===== src/rtl/uart_rx_bit_ctrl.sv =====
// UART receive bit controller: synchronises rx, finds the start bit, samples every bit at mid-bit.
// Strobes appear one clk after the sample tick edge; there is no backpressure, so downstream must take every data_shift.
module uart_rx_bit_ctrl #(
  parameter int DATA_BITS  = 8,
  parameter int OVERSAMPLE = 16,
  parameter int PARITY_EN  = 0,
  parameter int PARITY_ODD = 0
) (
  input  logic clk,
  input  logic rst,
  input  logic tick,
  input  logic rx,
  output logic bit_out,
  output logic data_shift,
  output logic frame_done,
  output logic frame_err,
  output logic parity_err,
  output logic busy
);

  localparam int SW = $clog2(OVERSAMPLE);
  localparam int BW = $clog2(DATA_BITS + 1);

  localparam logic [SW-1:0] MID_START = SW'(OVERSAMPLE / 2 - 1);
  localparam logic [SW-1:0] MID_BIT   = SW'(OVERSAMPLE - 1);
  localparam logic [BW-1:0] LAST_BIT  = BW'(DATA_BITS - 1);

  localparam logic [2:0] S_IDLE   = 3'd0;
  localparam logic [2:0] S_START  = 3'd1;
  localparam logic [2:0] S_DATA   = 3'd2;
  localparam logic [2:0] S_PARITY = 3'd3;
  localparam logic [2:0] S_STOP   = 3'd4;
  localparam logic [2:0] S_BREAK  = 3'd5;

  logic          rx_m;
  logic          rx_s;
  logic [2:0]    state;
  logic [SW-1:0] scnt;
  logic [BW-1:0] bcnt;
  logic          par;
  logic          par_err_q;

  // Synchroniser flops come out of reset high so an idle line never looks like a start.
  always_ff @(posedge clk or posedge rst) begin
    if (rst) begin
      rx_m <= 1'b1;
      rx_s <= 1'b1;
    end else begin
      rx_m <= rx;
      rx_s <= rx_m;
    end
  end

  always_ff @(posedge clk or posedge rst) begin
    if (rst) begin
      state      <= S_IDLE;
      scnt       <= '0;
      bcnt       <= '0;
      par        <= 1'b0;
      par_err_q  <= 1'b0;
      bit_out    <= 1'b0;
      data_shift <= 1'b0;
      frame_done <= 1'b0;
      frame_err  <= 1'b0;
      parity_err <= 1'b0;
    end else begin
      data_shift <= 1'b0;
      frame_done <= 1'b0;
      if (tick) begin
        case (state)
          S_IDLE: begin
            if (!rx_s) begin
              state <= S_START;
              scnt  <= '0;
            end
          end
          S_START: begin
            if (scnt == MID_START) begin
              if (!rx_s) begin
                state <= S_DATA;
                scnt  <= '0;
                bcnt  <= '0;
                par   <= 1'(PARITY_ODD);
              end else begin
                state <= S_IDLE;
              end
            end else begin
              scnt <= scnt + 1'b1;
            end
          end
          S_DATA: begin
            if (scnt == MID_BIT) begin
              bit_out    <= rx_s;
              data_shift <= 1'b1;
              par        <= par ^ rx_s;
              bcnt       <= bcnt + 1'b1;
              scnt       <= '0;
              if (bcnt == LAST_BIT)
                state <= (PARITY_EN != 0) ? S_PARITY : S_STOP;
            end else begin
              scnt <= scnt + 1'b1;
            end
          end
          S_PARITY: begin
            if (scnt == MID_BIT) begin
              par_err_q <= rx_s ^ par;
              scnt      <= '0;
              state     <= S_STOP;
            end else begin
              scnt <= scnt + 1'b1;
            end
          end
          S_STOP: begin
            if (scnt == MID_BIT) begin
              frame_done <= 1'b1;
              frame_err  <= ~rx_s;
              parity_err <= (PARITY_EN != 0) & par_err_q;
              scnt       <= '0;
              state      <= rx_s ? S_IDLE : S_BREAK;
            end else begin
              scnt <= scnt + 1'b1;
            end
          end
          S_BREAK: begin
            // A held-low line is a break, not a new start; wait for it to go idle.
            if (rx_s)
              state <= S_IDLE;
          end
          default: state <= S_IDLE;
        endcase
      end
    end
  end

  assign busy = (state != S_IDLE);

endmodule


===== config.mk =====
export PLATFORM = asap7
export DESIGN_NAME = uart_rx_bit_ctrl
export DESIGN_NICKNAME = d
export VERILOG_FILES = /design/src/rtl/uart_rx_bit_ctrl.sv
export SDC_FILE = /design/constraint.sdc
export NUM_CORES = 1
export LEC_CHECK = 0
export BUFFER_PORTS_ARGS = -buffer_cell BUFx2_ASAP7_75t_R
export CAP_MARGIN = 25
export CORE_MARGIN = 1
export CORE_UTILIZATION = 50
export CORNER = TC
export DETAILED_ROUTE_END_ITERATION = 16
export PLACE_DENSITY = 0.68
export RECOVER_POWER = 50
export SLEW_MARGIN = 20
export SYNTH_ARGS = -nofsm -noshare
export SYNTH_HDL_FRONTEND = slang
export SYNTH_SLANG_ARGS = --single-unit

===== constraint.sdc =====
# times in ps, capacitances in fF
create_clock -name clk -period 360 [get_ports clk]
set_clock_uncertainty 5 [all_clocks]
set_input_delay 72 -clock clk [delete_from_list [all_inputs] [get_ports clk]]
set_output_delay 72 -clock clk [all_outputs]
set_load 3 [all_outputs]

===== asap7_excerpts/config.mk =====
# Some lines of asap7/config.mk
# The design's config.mk overrides what is set with ?=.
export DONT_USE_CELLS          = *x1p*_ASAP7* *xp*_ASAP7*
export DONT_USE_CELLS          += SDF* ICG*
export IO_PLACER_H             ?= M4
export IO_PLACER_V             ?= M5
export MIN_ROUTING_LAYER       ?= M2
export MIN_CLK_ROUTING_LAYER   ?= M4
export MAX_ROUTING_LAYER       ?= M7

===== asap7_excerpts/tech.lef =====
# Some lines of asap7/lef/asap7_tech_1x_201209.lef
LAYER M2
  TYPE ROUTING ;
  DIRECTION HORIZONTAL ;
  WIDTH 0.018 ;
  PITCH 0.045 0.036 ;
END M2
LAYER M3
  TYPE ROUTING ;
  DIRECTION VERTICAL ;
  PITCH 0.036 ;
  WIDTH 0.018 ;
END M3
LAYER M4
  TYPE ROUTING ;
  DIRECTION HORIZONTAL ;
  PITCH 0.048 ;
  WIDTH 0.024 ;
END M4
LAYER M5
  TYPE ROUTING ;
  DIRECTION VERTICAL ;
  PITCH 0.048 ;
  WIDTH 0.024 ;
END M5
LAYER M6
  TYPE ROUTING ;
  DIRECTION HORIZONTAL ;
  PITCH 0.064 ;
  WIDTH 0.032 ;
END M6
LAYER M7
  TYPE ROUTING ;
  DIRECTION VERTICAL ;
  PITCH 0.064 ;
  WIDTH 0.032 ;
  TYPE ROUTING ;
  DIRECTION VERTICAL ;
END M7
# Some lines of asap7/lef/asap7sc7p5t_28_R_1x_220121a.lef
SITE asap7sc7p5t
  CLASS CORE ;
  SIZE 0.054 BY 0.270 ;
END asap7sc7p5t

===== asap7_excerpts/setRC.tcl =====
# Some lines of asap7/setRC.tcl
# kohm/um and fF/um, for estimates until the routed wires are extracted.
set_layer_rc -layer M2 -resistance 4.62311E-02 -capacitance 1.84542E-01
set_layer_rc -layer M3 -resistance 3.63251E-02 -capacitance 1.53955E-01
set_layer_rc -layer M4 -resistance 2.03083E-02 -capacitance 1.89434E-01
set_layer_rc -layer M5 -resistance 1.93005E-02 -capacitance 1.71593E-01
set_layer_rc -layer M6 -resistance 1.18619E-02 -capacitance 1.76146E-01
set_layer_rc -layer M7 -resistance 1.25311E-02 -capacitance 1.47030E-01
set_wire_rc -signal -resistance 3.23151E-02 -capacitance 1.73323E-01
set_wire_rc -clock -resistance 5.13971E-02 -capacitance 1.44549E-01

===== asap7_excerpts/cells.lib =====
/* Parts of the Liberty data used for synthesis and timing (excerpt, values as in the source).
   Cells: for some kinds of gate, the type with the most total area after synthesis of run 1. It
   also covers part of the worst setup path after synthesis of run 1. Some of that path's arcs have
   their delay table, in full. Of an arc's conditions, only those that set its delay on the path are
   kept. Further tables are examples, with their first few index points only. All files have the
   units and conditions of the first. Other cells, attributes and tables are omitted. */
/* asap7/lib/NLDM/asap7sc7p5t_AO_RVT_TT_nldm_211120.lib.gz */
library (asap7sc7p5t_AO_RVT_TT_nldm_211120) {
  delay_model : table_lookup;
  capacitive_load_unit (1,ff);
  leakage_power_unit : "1pW";
  time_unit : "1ps";
  voltage_unit : "1V";
  nom_temperature : 25;
  nom_voltage : 0.7;
  operating_conditions (PVT_0P7V_25C) {
    process : 1;
    temperature : 25;
    voltage : 0.7;
  }
  lu_table_template (delay_template_7x7_x1) {
    variable_1 : input_net_transition;
    variable_2 : total_output_net_capacitance;
  }
  power_lut_template (power_template_7x7_x1) {
    variable_1 : input_transition_time;
    variable_2 : total_output_net_capacitance;
  }
  cell (AO21x1_ASAP7_75t_R) {
    area : 0.08748;
    leakage_power () {
      value : 121.333;
    }
    pin (Y) {
      direction : output;
      function : "(A1 * A2) + (B)";
      timing () {
        related_pin : "B";
        timing_sense : positive_unate;
        timing_type : combinational;
        when : "(!A1 * A2)";
        cell_rise (delay_template_7x7_x1) {
          index_1 ("5, 10, 20, 40, 80, 160, 320");
          index_2 ("0.72, 1.44, 2.88, 5.76, 11.52, 23.04, 46.08");
          values ( \
            "13.7514, 16.8361, 22.6744, 34.1131, 56.8478, 102.229, 192.947", \
            "15.5146, 18.6053, 24.4576, 35.9069, 58.6537, 104.035, 194.757", \
            "18.483, 21.5831, 27.4473, 38.9215, 61.6826, 107.088, 197.803", \
            "22.6296, 25.7789, 31.7062, 43.225, 65.9805, 111.4, 202.116", \
            "28.2606, 31.4882, 37.377, 48.9099, 71.7842, 117.224, 207.939", \
            "35.554, 38.9825, 44.9759, 56.4801, 79.2972, 124.937, 215.767", \
            "44.4972, 48.3504, 54.6345, 66.1689, 88.9844, 134.457, 225.524" \
          );
        }
      }
      internal_power () {
        related_pin : "B";
        when : "(!A1 * !A2)";
        rise_power (power_template_7x7_x1) {
          index_1 ("5, 10");
          index_2 ("0.72, 1.44, 2.88");
          values ( \
            "0.101072, 0.105126, 0.108445", \
            "0.096912, 0.100737, 0.104178" \
          );
        }
      }
    }
    pin (A1) {
      direction : input;
      capacitance : 0.556025;
    }
    pin (A2) {
      direction : input;
      capacitance : 0.57002;
    }
    pin (B) {
      direction : input;
      capacitance : 0.570737;
    }
  }
}
/* asap7/lib/NLDM/asap7sc7p5t_INVBUF_RVT_TT_nldm_220122.lib.gz */
library (asap7sc7p5t_INVBUF_RVT_TT_nldm_211120) {
  cell (INVx1_ASAP7_75t_R) {
    area : 0.04374;
    leakage_power () {
      value : 51.1588;
    }
    pin (Y) {
      direction : output;
      function : "!A";
    }
    pin (A) {
      direction : input;
      capacitance : 0.619928;
    }
  }
}
/* asap7/lib/NLDM/asap7sc7p5t_OA_RVT_TT_nldm_211120.lib.gz */
library (asap7sc7p5t_OA_RVT_TT_nldm_211120) {
  cell (OA21x2_ASAP7_75t_R) {
    area : 0.10206;
    leakage_power () {
      value : 177.822;
    }
    pin (Y) {
      direction : output;
      function : "(A1 * B) + (A2 * B)";
    }
    pin (A1) {
      direction : input;
      capacitance : 0.554684;
    }
    pin (A2) {
      direction : input;
      capacitance : 0.584891;
    }
    pin (B) {
      direction : input;
      capacitance : 0.572654;
    }
  }
}
/* asap7/lib/NLDM/asap7sc7p5t_SEQ_RVT_TT_nldm_220123.lib */
library (asap7sc7p5t_SEQ_RVT_TT_nldm_220123) {
  power_lut_template (passive_power_template_7x1) {
    variable_1 : input_transition_time;
  }
  cell (DFFASRHQNx1_ASAP7_75t_R) {
    area : 0.37908;
    leakage_power () {
      value : 288.555;
    }
    pin (QN) {
      direction : output;
      function : "IQN";
    }
    pin (CLK) {
      direction : input;
      capacitance : 0.462899;
      internal_power () {
        when : "(!D * !RESETN * !SETN * !QN)";
        rise_power (passive_power_template_7x1) {
          index_1 ("5, 10, 20");
          values ( \
            "0.267014, 0.264108, 0.259228" \
          );
        }
      }
    }
    pin (D) {
      direction : input;
      capacitance : 0.561679;
    }
    pin (RESETN) {
      direction : input;
      capacitance : 0.73979;
    }
    pin (SETN) {
      direction : input;
      capacitance : 1.07945;
    }
    ff (IQN,IQNN) {
      clear : "!SETN";
      clocked_on : "CLK";
      next_state : "!D";
      preset : "!RESETN";
    }
  }
}
/* asap7/lib/NLDM/asap7sc7p5t_SIMPLE_RVT_TT_nldm_211120.lib.gz */
library (asap7sc7p5t_SIMPLE_RVT_TT_nldm_211120) {
  lu_table_template (delay_template_7x7_x1) {
    variable_1 : input_net_transition;
    variable_2 : total_output_net_capacitance;
  }
  cell (NAND2x1_ASAP7_75t_R) {
    area : 0.08748;
    pin (Y) {
      direction : output;
      function : "(!A) + (!B)";
      timing () {
        related_pin : "B";
        timing_sense : negative_unate;
        timing_type : combinational;
        cell_fall (delay_template_7x7_x1) {
          index_1 ("5, 10, 20, 40, 80, 160, 320");
          index_2 ("0.72, 1.44, 2.88, 5.76, 11.52, 23.04, 46.08");
          values ( \
            "6.5223, 8.65977, 12.8212, 21.0656, 37.5115, 70.413, 136.198", \
            "8.14373, 10.2745, 14.4145, 22.6994, 39.1016, 72.107, 137.834", \
            "10.2158, 13.1088, 17.7457, 25.9856, 42.3784, 75.3163, 141.036", \
            "12.9037, 16.8992, 23.1671, 32.7547, 49.335, 82.1571, 147.899", \
            "15.9811, 21.3879, 30.0204, 43.0511, 62.8081, 95.4389, 161.352", \
            "19.2702, 26.6206, 38.4652, 56.308, 82.4591, 122.475, 188.335", \
            "21.6028, 31.7518, 47.6553, 72.2157, 108.6, 161.703, 241.635" \
          );
        }
      }
    }
    pin (A) {
      direction : input;
      capacitance : 0.990183;
    }
    pin (B) {
      direction : input;
      capacitance : 0.990331;
    }
  }
}

Word-level counts from Yosys, hierarchy flattened
Index checks and enable logic that the tools add are counted.

word-level totals
  bits in registers = 17
  bits in latches = 0
  RAM bits = 0
  memory bits (read-only) = 0
  output and inout port bits = 6
  logic and storage cells = 61
  memories = 0

cells by class
  add/subtract/negate cells = 2
  multiply operators = 0
  divide/modulo/power cells = 0
  order comparisons = 0
  equal/unequal tests = 16
  shift-type cells = 0
  mux-type cells = 23
  bitwise operators = 1
  reduce and logical (&&, ||, !) cells = 10

operators by type and width
  kind                                                              number
  3-bit two-way mux                                                 8
  4-bit two-way mux                                                 6
  3-bit case mux with 6 select lines                                1
  2-bit inequality test (second input constant)                     8
  4-bit case mux with 3 select lines                                1
  4-bit by 1-bit adder with 4-bit output (second input constant)    2
  4-bit by 3-bit == test with 1-bit output (second input constant)  2
  4-bit case mux with 2 select lines                                1
  8-bit AND reduction                                               1
  3-bit by 2-bit == test with 1-bit output (second input constant)  2
  3-bit == test (second input constant)                             2
  3-bit AND reduction                                               2
  3-bit nonzero test                                                2
  1-bit two-way mux                                                 5
  5-bit AND reduction                                               1
  4-bit == test (second input constant)                             1
  3-bit by 1-bit == test with 1-bit output (second input constant)  1
  3-bit logical NOT                                                 1
  3-bit OR reduction                                                1
  2-bit two-way mux                                                 1
  2-bit AND reduction                                               1
  2-bit nonzero test                                                1
  1-bit inverter                                                    1

Logic depth before layout (Yosys ltp)
Gate-level depths: netlist of run 1.

  word-level depth = 4
  depth in mapped cells = 7
  gate-level depth less buffers = 5

Worst setup path before layout of run 1
OpenSTA, ideal clock, no wires.

  kind = flip-flop to flip-flop
  start = reg state[2]
  end = reg scnt[1]
  setup time = 19.0 ps
  data arrival time = 235.4 ps
  required time = 336.0 ps
  path slack = 100.7 ps
  stages on the path, launching flop included = 7
  clock period less this slack = 259.3 ps
  cells stage by stage = DFFASRHQNx1 > BUFx2 > NAND2x1 > OR5x1 > NAND2x1 > AO21x1 > OA21x2

on the way
  cells in the longest elaborated chain, start to end = 4
  elaborated cells between the ends (all ways) = 9
  those cells by class = eq/ne (4); mux (1); reduce/logical (4)

ends and longest elaborated chain
  item                                                                       line  RTL
  start, declared                                                            37    logic [2:0] state;
  start signal, assigned                                                     99    state <= (PARITY_EN != 0) ? S_PARITY : S_STOP;
  start signal, assigned                                                     119   state <= rx_s ? S_IDLE : S_BREAK;
  3-bit == test or 3-bit by 2-bit == test with 1-bit output (tied branches)  70    case (state)
  3-bit OR reduction (no line)                                               n/a
  3-bit nonzero test (no line)                                               n/a
  2-bit AND reduction (no line)                                              n/a
  end signal, assigned                                                       88    scnt <= scnt + 1'b1;
  end signal, assigned                                                       101   scnt <= scnt + 1'b1;
  end signal, assigned                                                       110   scnt <= scnt + 1'b1;
  end, declared                                                              38    logic [SW-1:0] scnt;

Several ways; a longest one is shown, not always the timed one.
A chain may end at the register's enable or synchronous reset.

Worst setup path after layout of run 1
  start = reg state[2]
  end = out busy

on the way
  cells in the longest elaborated chain, start to end = 1

ends and longest elaborated chain
  item                line  RTL
  3-bit nonzero test  135   assign busy = (state != S_IDLE);
  end, declared       18    output logic busy

No other way between the ends.

Cells and area after synthesis of run 1, for the excerpt's cell types
instances and area
  cell type                      number  area (µm²)
  DFFASRHQNx1                    17      6.444
  AO21x1                         13      1.137
  OA21x2                         8       0.816
  INVx1                          14      0.612
  NAND2x1                        7       0.612
  types not in the excerpt (26)  60      6.474
  total                          119     16.096

Worst setup path after synthesis of run 1, arc by arc
OpenSTA, ideal clock, no wires.

launch
  kind = flip-flop to flip-flop
  clock arrival at the launching flip-flop = 0.0 ps

arcs
  cell type    arc      transitions  input transition (ps)  output load (fF)  arc delay (ps)
  DFFASRHQNx1  CLK->QN  rise->rise   0.0                    5.01              73.7
  BUFx2        A->Y     rise->rise   57.0                   5.57              39.9
  NAND2x1      B->Y     rise->fall   29.1                   1.61              15.5
  OR5x1        E->Y     fall->fall   18.2                   1.54              53.1
  NAND2x1      B->Y     fall->rise   22.3                   1.13              15.9
  AO21x1       B->Y     rise->rise   19.1                   0.58              17.6
  OA21x2       A2->Y    rise->rise   10.0                   0.56              19.7

end of the path
  data arrival time = 235.4 ps
  required time = 336.0 ps
  path slack = 100.7 ps

==> results.yml, run 1 <==
critical_path:
  crit_required_ps: 283
  r2r_slack_ps: 65
  path_cells: "NAND3x2 -> BUFx2"
  cp_max_fo: 14
  slowest_delay_ps: 111
  path_buf_inv: 1
  crit_slowest_cell: "DFFASRHQNx1"
  cp.depth: 2
  worstPathArrival_ps: 240
  r2r-start: "state[0]$_DFFE_PP0P_"
  crit_type: "reg2out"
  critPathLaunchType: "flip-flop"
  rr_worst_depth: 5
  end_kind: "output port"
  rr_endpoint: "bcnt[0]$_DFFE_PP0P_"
  crit_family: "flip-flops"
grt:
  grt_max_degree: 18
  use_m4: 0.0148
  grt_first_pass_wirelength_um: 410
  busiest_layer: "M2"
  grtUsageTotal: 0.0538
  grt_use_m2: 0.123
  grt_overflow: 0
  globalRoutem3Util: 0.101
  grt_pass1_vias: 963
sta:
  slew_viol_final: 0
  tns_ps: 0
  worst_pin_slew_ps: 150
  slew_headroom: 0.532
  final-hold-violation-count: 0
  setup_slack_ps: 43.4
  rsz0062_at_grt: "no"
  setup_viol: 0
  finalCritPeriodShare: 0.879
  min_period_ps: 317
  fmaxAchievable_mhz: 3160
placement:
  dp_slack_ps: 66.4
  place.detailed.hpwl_um: 182
  place_congestion: 0.465
  portBuffers: 8
  dpl.cell_count: 175
floorplan:
  coreArea_um2: 30.3
  die_y_um: 7.67
  io_pins: 10
  start_util: 0.531
  std_cell_rows: 20
  die_area_um2: 58.9
  die_w_um: 7.67
finish:
  layout_common_cells: "17 x DFFASRHQNx1, 17 x TIEHIx1, 14 x INVx1"
  finalCoreUtilization: 0.601
  area_growth_pct: 13.2
  nNetsFinal: 144
  n_antenna_cell: 0
  drive_gt1_frac: 0.273
  instances_no_fill: 179
job:
  max-cap-violations: 0
status:
  status: "finished, final reports clean"
worst_hold_path:
  min_to: "rx_m$_DFF_PP1_"
  worstHoldStart: "rx"
  hold_path_class: "in2reg"
  hold_depth: 1
logic_synthesis:
  synth_top_area_share: 0.400
  synth-main-ff-cell: "DFFASRHQNx1"
  yosys-top-cells-area: "DFFASRHQNx1 40%, AO21x1 7.1%, OA21x2 5.1%, INVx1 3.8%, NAND2x1 3.8%"
  synth_fa_ha_area_frac: 0
  synth_compound_area_frac: 0.233
  avgSynthCellArea_um2: 0.135
  ys_seq_elements: 17
  seq_area_frac_synth: 0.400
  yosys.cell_types.count: 31
  synth-simple-area-share: 0.254
  synth-xor-area-share: 0.0199
  netlist_area_um2: 16.1
  synth_largest_area_cell: "DFFASRHQNx1"
  async_flop_share: 1.00
  yosys_warnings: 1
  synth_comb_area_leader: "simple AND/OR/NAND/NOR gates"
  syn_inst: 119
clocking:
  numCtsBuffers: 3
  postCtsSetupRepairBufs: 0
  htree_levels: 1
  cts-resized-gates: 0
  holdBufCountCts: 0
  cts_buffer_depth: 2
  clkTransAtPathRegs_ps: 30
  clkLatencyLatePin_ps: 45
  cts_tree: "done"
  clock-sinks: 17
  cts_root_buf: "BUFx2"
power_and_ir_drop:
  total_leakage_power_nw: 11.7
  ir_drop_v: 0.00925
  power.density_nw_per_um2: 15700
  totalPowerFinal_uw: 286
routing:
  vias: 1057
  via_per_inst: 5.91
  firstDrtPassIters: 2
  drcViolationCount: 0
  drtAntennaViolNets: 0
  wl_um: 237
  wl_per_cell_um: 1.32
  drtIter0Drc: 28
[cell families (layout without fill, tap and decap cells)]
group,count (synthesis),in the layout
compound gates,36,36
other cells,2,18
xor+xnor,2,2
flops,17,17
buf+inv,23,27
simple gates,39,39
[cell usage after synthesis (2+ instances only)]
library cell	count
BUFx2	4
OA21x2	8
NAND2x1	7
AO21x1	13
OR4x1	2
OR3x1	2
OA211x2	4
INVx1	14
NOR2x1	4
AOI21x1	5
AND4x1	3
AND2x2	6
NOR3x1	3
OR5x1	2
AND3x1	6
OAI21x1	5
DFFASRHQNx1	17
[area by class of cell]
type | count | area (µm²)
flip-flops and latches | 17 | 6.44
repair buffers | 8 | 0.583
multi-input cells | 77 | 8.15
clock buffers | 4 | 0.423
fillers | 189 | 12.1
inverters | 15 | 0.671
tie cells | 18 | 0.787
well taps | 40 | 1.17
[worst max path at each step]
| stage | startpoint | endpoint | slack (ps) |
|---|---|---|---|
| floorplan | state[2]$_DFFE_PP0P_ | scnt[1]$_DFFE_PP0P_ | 101 |
| global placement | state[0]$_DFFE_PP0P_ | state[2]$_DFFE_PP0P_ | 69 |
| detailed placement | state[0]$_DFFE_PP0P_ | state[2]$_DFFE_PP0P_ | 66 |
| CTS | state[2]$_DFFE_PP0P_ | busy | 44 |
| global route | state[2]$_DFFE_PP0P_ | busy | 33 |
| finish | state[2]$_DFFE_PP0P_ | busy | 43 |
[flip-flops by register name, summed over array words and instances, names as in the netlist]
register / flops
bcnt: 4
bit_out: 1
data_shift: 1
frame_done: 1
frame_err: 1
rx_m: 1
rx_s: 1
scnt: 4
state: 3
[per-stage QoR]
step,cell area (µm²),hold slack (ps)
6_report,18.2,18.3
5_1_grt,18.2,13.2
4_1_cts,18.2,16.7
3_5_place_dp,17.8,43.0
3_3_place_gp,17.8,42.6
2_1_floorplan,16.8,41.6
[routing by layer]
layer  part of all wire  wire length (µm)  vias to the layer above
M5                0.034                 8                        0
M6                    0                 0                        0
M4                0.084                20                        7
M2                 0.41                96                      587
M3                 0.47               112                       41
M1                    -                 -                      422
M7                    0                 0                        -
[power by group]
part           leakage, nW  total (mW)  switching, mW  internal [mW]
sequential            2.92       0.113         0.0400         0.0730
clock                0.512      0.0379         0.0177         0.0202
combinational         8.28       0.135         0.0595         0.0751
total                 11.7       0.286          0.117          0.168
Note: power is estimated with default switching activity, not from simulation.
==> run 2, diff against run 1 <==
--- a/config.mk
+++ b/config.mk
@@ -11,7 +11,7 @@
 export CORE_UTILIZATION = 50
 export CORNER = TC
 export DETAILED_ROUTE_END_ITERATION = 16
-export PLACE_DENSITY = 0.68
+export PLACE_DENSITY = 0.71
 export RECOVER_POWER = 50
 export SLEW_MARGIN = 20
 export SYNTH_ARGS = -nofsm -noshare
==> constraint.sdc (replaced) <==
# times in ps, capacitances in fF
create_clock -name clk -period 267 [get_ports clk]
set_clock_uncertainty 5 [all_clocks]
set_input_delay 13.35 -clock clk [delete_from_list [all_inputs] [get_ports clk]]
set_output_delay 13.35 -clock clk [all_outputs]
set_load 3 [all_outputs]
==> run 2 against run 1 <==
Net effect:
- setup slack worse by 41 ps
- combinational power up 88%
- flip-flop and latch count unchanged
- clock power up 36%
- design area up 9.7%
- via count up 9.6%
- highest routed layer unchanged
==> results.yml, run 2 (same netlist as run 1, synthesis figures left out) <==
status:
  status: "finished, final reports clean"
floorplan:
  std_cell_rows: 20
  die_w_um: 7.67
  start_util: 0.531
  coreArea_um2: 30.3
  die_y_um: 7.67
  die_area_um2: 58.9
  io_pins: 10
grt:
  grtUsageTotal: 0.0618
  grt_first_pass_wirelength_um: 474
  grt_overflow: 0
  grt_max_degree: 18
  grt_pass1_vias: 1117
critical_path:
  slowest_delay_ps: 84
  end_kind: "flip-flop"
  critPathLaunchType: "flip-flop"
  path_cells: "XNOR2x2 -> OA211x2 -> OR2x6 -> NOR3x1 -> AO221x2"
  crit_slowest_cell: "DFFASRHQNx1"
  cp_max_fo: 6
  worstPathArrival_ps: 288
  crit_required_ps: 290
  crit_type: "reg2reg"
clocking:
  clkTransAtPathRegs_ps: 33
  cts_tree: "done"
  cts_root_buf: "BUFx2"
  htree_levels: 1
  numCtsBuffers: 3
  clkLatencyLatePin_ps: 46
  clock-sinks: 17
  cts_buffer_depth: 2
sta:
  worst_pin_slew_ps: 152
  slew_headroom: 0.524
  min_period_ps: 265
  finalCritPeriodShare: 0.993
  slew_viol_final: 0
  rsz0062_at_grt: "no"
  fmaxAchievable_mhz: 3770
  final-hold-violation-count: 0
  tns_ps: 0
  setup_viol: 0
routing:
  via_per_inst: 5.82
  drtIter0Drc: 17
  vias: 1158
  wl_um: 272
  m3_length_um: 152
  m2_length_um: 92
  drtAntennaViolNets: 0
  drcViolationCount: 0
  dr_wl_m4_um: 19
  firstDrtPassIters: 3
  wl_per_cell_um: 1.37
finish:
  drive_gt1_frac: 0.371
  layout_common_cells: "17 x DFFASRHQNx1, 17 x TIEHIx1, 15 x BUFx2, 15 x BUFx3"
  largestRegisters: "bcnt (4), scnt (4), state (3)"
  area_growth_pct: 24.2
  nNetsFinal: 164
  n_antenna_cell: 0
  design_area_um2: 20.0
  nFillCells: 170
job:
  max-cap-violations: 0
power_and_ir_drop:
  totalPowerFinal_uw: 428
  ir_drop_v: 0.0140
  total_leakage_power_nw: 14.2
  power.density_nw_per_um2: 21400
worst_hold_path:
  hold_path_class: "in2reg"
placement:
  place.detailed.hpwl_um: 214
  place_congestion: 0.498
  portBuffers: 8
  place_area_um2: 19.1
run 2: critical path: cells and delay by family (launching register included):
kind	cells	cell delay (ps)
compound gates	2	66
simple gates	2	47
xor+xnor	1	44
flops	1	84
run 2: what timing repair did:
| item | in CTS | in global routing |
|---|---|---|
| hold buffers | 4 | 0 |
| setup buffers | 0 | 2 |
| resized for setup | 0 | 1 |
| endpoints found under the setup margin | 0 | 4 |
| endpoints found under the hold margin | 16 | 0 |
run 2: through the flow:
step / setup slack (ps) / utilization / hold WS [ps] / cells
final: 1.98 / 0.659 / 4.17 / 199
after global routing: 0.183 / 0.659 / 6.55 / 199
after CTS: 4.21 / 0.653 / 4.24 / 197
after detailed placement: 5.33 / 0.629 / 13.8 / 189
after global placement: 7.36 / 0.629 / 13.7 / 189
after floorplan: 7.66 / - / -2.03 / 135
run 2: final timing paths:
| kind | start | end | slack (ps) | depth (start not counted) |
|---|---|---|---|---|
| max | scnt[3]$_DFFE_PP0P_ | state[2]$_DFFE_PP0P_ | 2 | 5 |
| min | tick | scnt[0]$_DFFE_PP0P_ | 4 | 4 |
| max reg2reg | scnt[3]$_DFFE_PP0P_ | state[2]$_DFFE_PP0P_ | 2 | 5 |
| min reg2reg | rx_m$_DFF_PP1_ | rx_s$_DFF_PP1_ | 43 | 1 |
| max in group asynchronous | rst | rx_s$_DFF_PP1_ | 180 | 3 |
| min in group asynchronous | rst | bit_out$_DFFE_PP0P_ | 9 | 3 |
run 2: area by class of cell:
class	instances	area, µm²	share of cell area
Clock buffer	4	0.423	0.0212
Inverter	15	0.685	0.0343
Multi-Input combinational cell	77	8.15	0.408
Sequential cell	17	6.44	0.322
Tap cell	40	1.17	0.0584
Tie cell	18	0.787	0.0394
Timing Repair Buffer	28	2.33	0.117
run 2: routing by layer:
layer	up-vias	global-route usage	part of all wire
M7	-	0	0
M6	0	0	0
M5	0	0.0253	0.026
M4	6	0.0163	0.070
M3	34	0.130	0.56
M2	656	0.130	0.34
M1	462	-	-
run 2: where the power goes:
part	internal, mW	leakage (nW)	total [mW]	switching [mW]
registers	0.0982	2.92	0.123	0.0246
clock network	0.0272	0.512	0.0515	0.0243
logic	0.133	10.8	0.254	0.121
==> run 3, diff against run 2 <==
--- a/config.mk
+++ b/config.mk
@@ -7,6 +7,7 @@
 export LEC_CHECK = 0
 export BUFFER_PORTS_ARGS = -buffer_cell BUFx2_ASAP7_75t_R
 export CAP_MARGIN = 25
+export CORE_ASPECT_RATIO = 0.6
 export CORE_MARGIN = 1
 export CORE_UTILIZATION = 50
 export CORNER = TC
==> run 3 against run 2 <==
Net effect:
- flip-flop and latch count stayed put
- wire length is 4.0% higher
- die area is 1.3% higher
- power is 3.0% lower
- hold slack better by 3.2 ps
- design area is 2.4% lower
- largest power group unchanged
- combinational power hardly changed
- clock power is 26% lower
- maximum frequency is 0.95% higher
- setup slack better by 2.5 ps
- global-route usage is 0.24 points lower
- first-iteration DRC count is 35% lower
==> results.yml, run 3 (same netlist as run 1, synthesis figures left out) <==
status:
  status: "finished, final reports clean"
clocking:
  clkTransAtPathRegs_ps: 30
  cts_root_buf: "BUFx2"
  htree_levels: 1
  cts_tree: "done"
  numCtsBuffers: 3
  cts-resized-gates: 0
  cts_buffer_depth: 2
  clkLatencyLatePin_ps: 45
  clock-sinks: 17
power_and_ir_drop:
  ir_drop_v: 0.00408
  power.density_nw_per_um2: 21300
  total_leakage_power_nw: 13.9
finish:
  drive_gt1_frac: 0.361
  regArea_um2: 6.44
  area_growth_pct: 21.2
  layout_common_cells: "17 x DFFASRHQNx1, 17 x TIEHIx1, 17 x BUFx2"
  n_antenna_cell: 0
  largestRegisters: "bcnt (4), scnt (4), state (3)"
  nNetsFinal: 163
  nFillCells: 166
  multi_input_area_um2: 8.15
floorplan:
  die_area_um2: 59.6
  die_y_um: 6.39
  die_w_um: 9.32
  io_pins: 10
  std_cell_rows: 15
  start_util: 0.545
  coreArea_um2: 29.5
sta:
  finalCritPeriodShare: 0.983
  slew_viol_final: 0
  fmaxAchievable_mhz: 3810
  setup_viol: 0
  rsz0062_at_grt: "yes"
  min_period_ps: 263
  tns_ps: 0
  slew_headroom: 0.760
  final-hold-violation-count: 0
  whs_ps: 7.36
  worst_pin_slew_ps: 76.8
job:
  max-cap-violations: 0
placement:
  portBuffers: 8
  place.detailed.hpwl_um: 219
  place_congestion: 0.494
grt:
  grt_first_pass_wirelength_um: 446
  grt_overflow: 0
  grtUsageTotal: 0.0594
  grt_max_degree: 18
  grt_pass1_vias: 1022
worst_hold_path:
  hold_path_class: "in2async"
routing:
  wl_per_cell_um: 1.51
  via_per_inst: 6.28
  drtAntennaViolNets: 0
  drcViolationCount: 0
  vias: 1181
  drtIter0Drc: 11
  firstDrtPassIters: 3
  wl_um: 283
critical_path:
  crit_type: "reg2reg"
  critPathLaunchType: "flip-flop"
  cp_max_fo: 5
  end_kind: "flip-flop"
  worstPathArrival_ps: 289
  r2r-start: "scnt[1]$_DFFE_PP0P_"
  critPathLaunch: "scnt[1]$_DFFE_PP0P_"
  crit_required_ps: 294
run 3: layout make-up:
class	instances	share of cell area
flip-flops and latches	17	0.330
multi-input cells	77	0.418
clock buffers	4	0.0149
inverters	15	0.0344
tie cells	18	0.0404
well taps	30	0.0448
repair buffers	27	0.117
run 3: worst paths after layout:
path | slack [ps] | cells past startpoint | endpoint
worst min-delay path | 7 | 4 | scnt[1]$_DFFE_PP0P_
worst max-delay path | 4 | 5 | state[2]$_DFFE_PP0P_
min in group clk | 9 | 3 | scnt[0]$_DFFE_PP0P_
worst min register to register | 42 | 1 | rx_s$_DFF_PP1_
max in group asynchronous | 204 | 4 | rx_s$_DFF_PP1_
worst max register to register | 4 | 5 | state[2]$_DFFE_PP0P_
run 3: repair_timing:
action,in CTS,in global routing
setup buffers,1,2
endpoints found under the hold margin,18,0
hold buffers,4,0
setup endpoints to repair,4,3
run 3: report_power, final:
group	internal (mW)	switching [mW]	leakage, nW
registers	0.0982	0.0255	2.92
logic	0.133	0.121	10.7
clock network	0.0153	0.0226	0.273
run 3: stage by stage:
step | worst slack (ps) | instances | util | power, mW | instance area, µm²
after floorplan | 7.66 | 135 | - | 0.327 | 16.8
after global placement | 3.82 | 177 | 0.629 | 0.359 | 18.6
after detailed placement | 0.0984 | 177 | 0.629 | 0.364 | 18.6
after CTS | 2.29 | 186 | 0.653 | 0.408 | 19.3
after global routing | -1.13 | 188 | 0.661 | 0.429 | 19.5
final | 4.47 | 188 | 0.661 | 0.416 | 19.5
run 3: critical path, cell delays in order (launching register included):
cell and delay [ps]:
DFFASRHQNx1 80, OR3x1 45, OA211x2 36, OR2x6 29, NOR3x1 20, AO221x2 35
run 3: routing by layer:
metal	GRT usage	share of wire	wire, µm
M4	0.0288	0.085	24
M2	0.143	0.43	123
M3	0.110	0.47	132
M5	0.00946	0.011	3
M6	0	0	0
M7	0	0	0
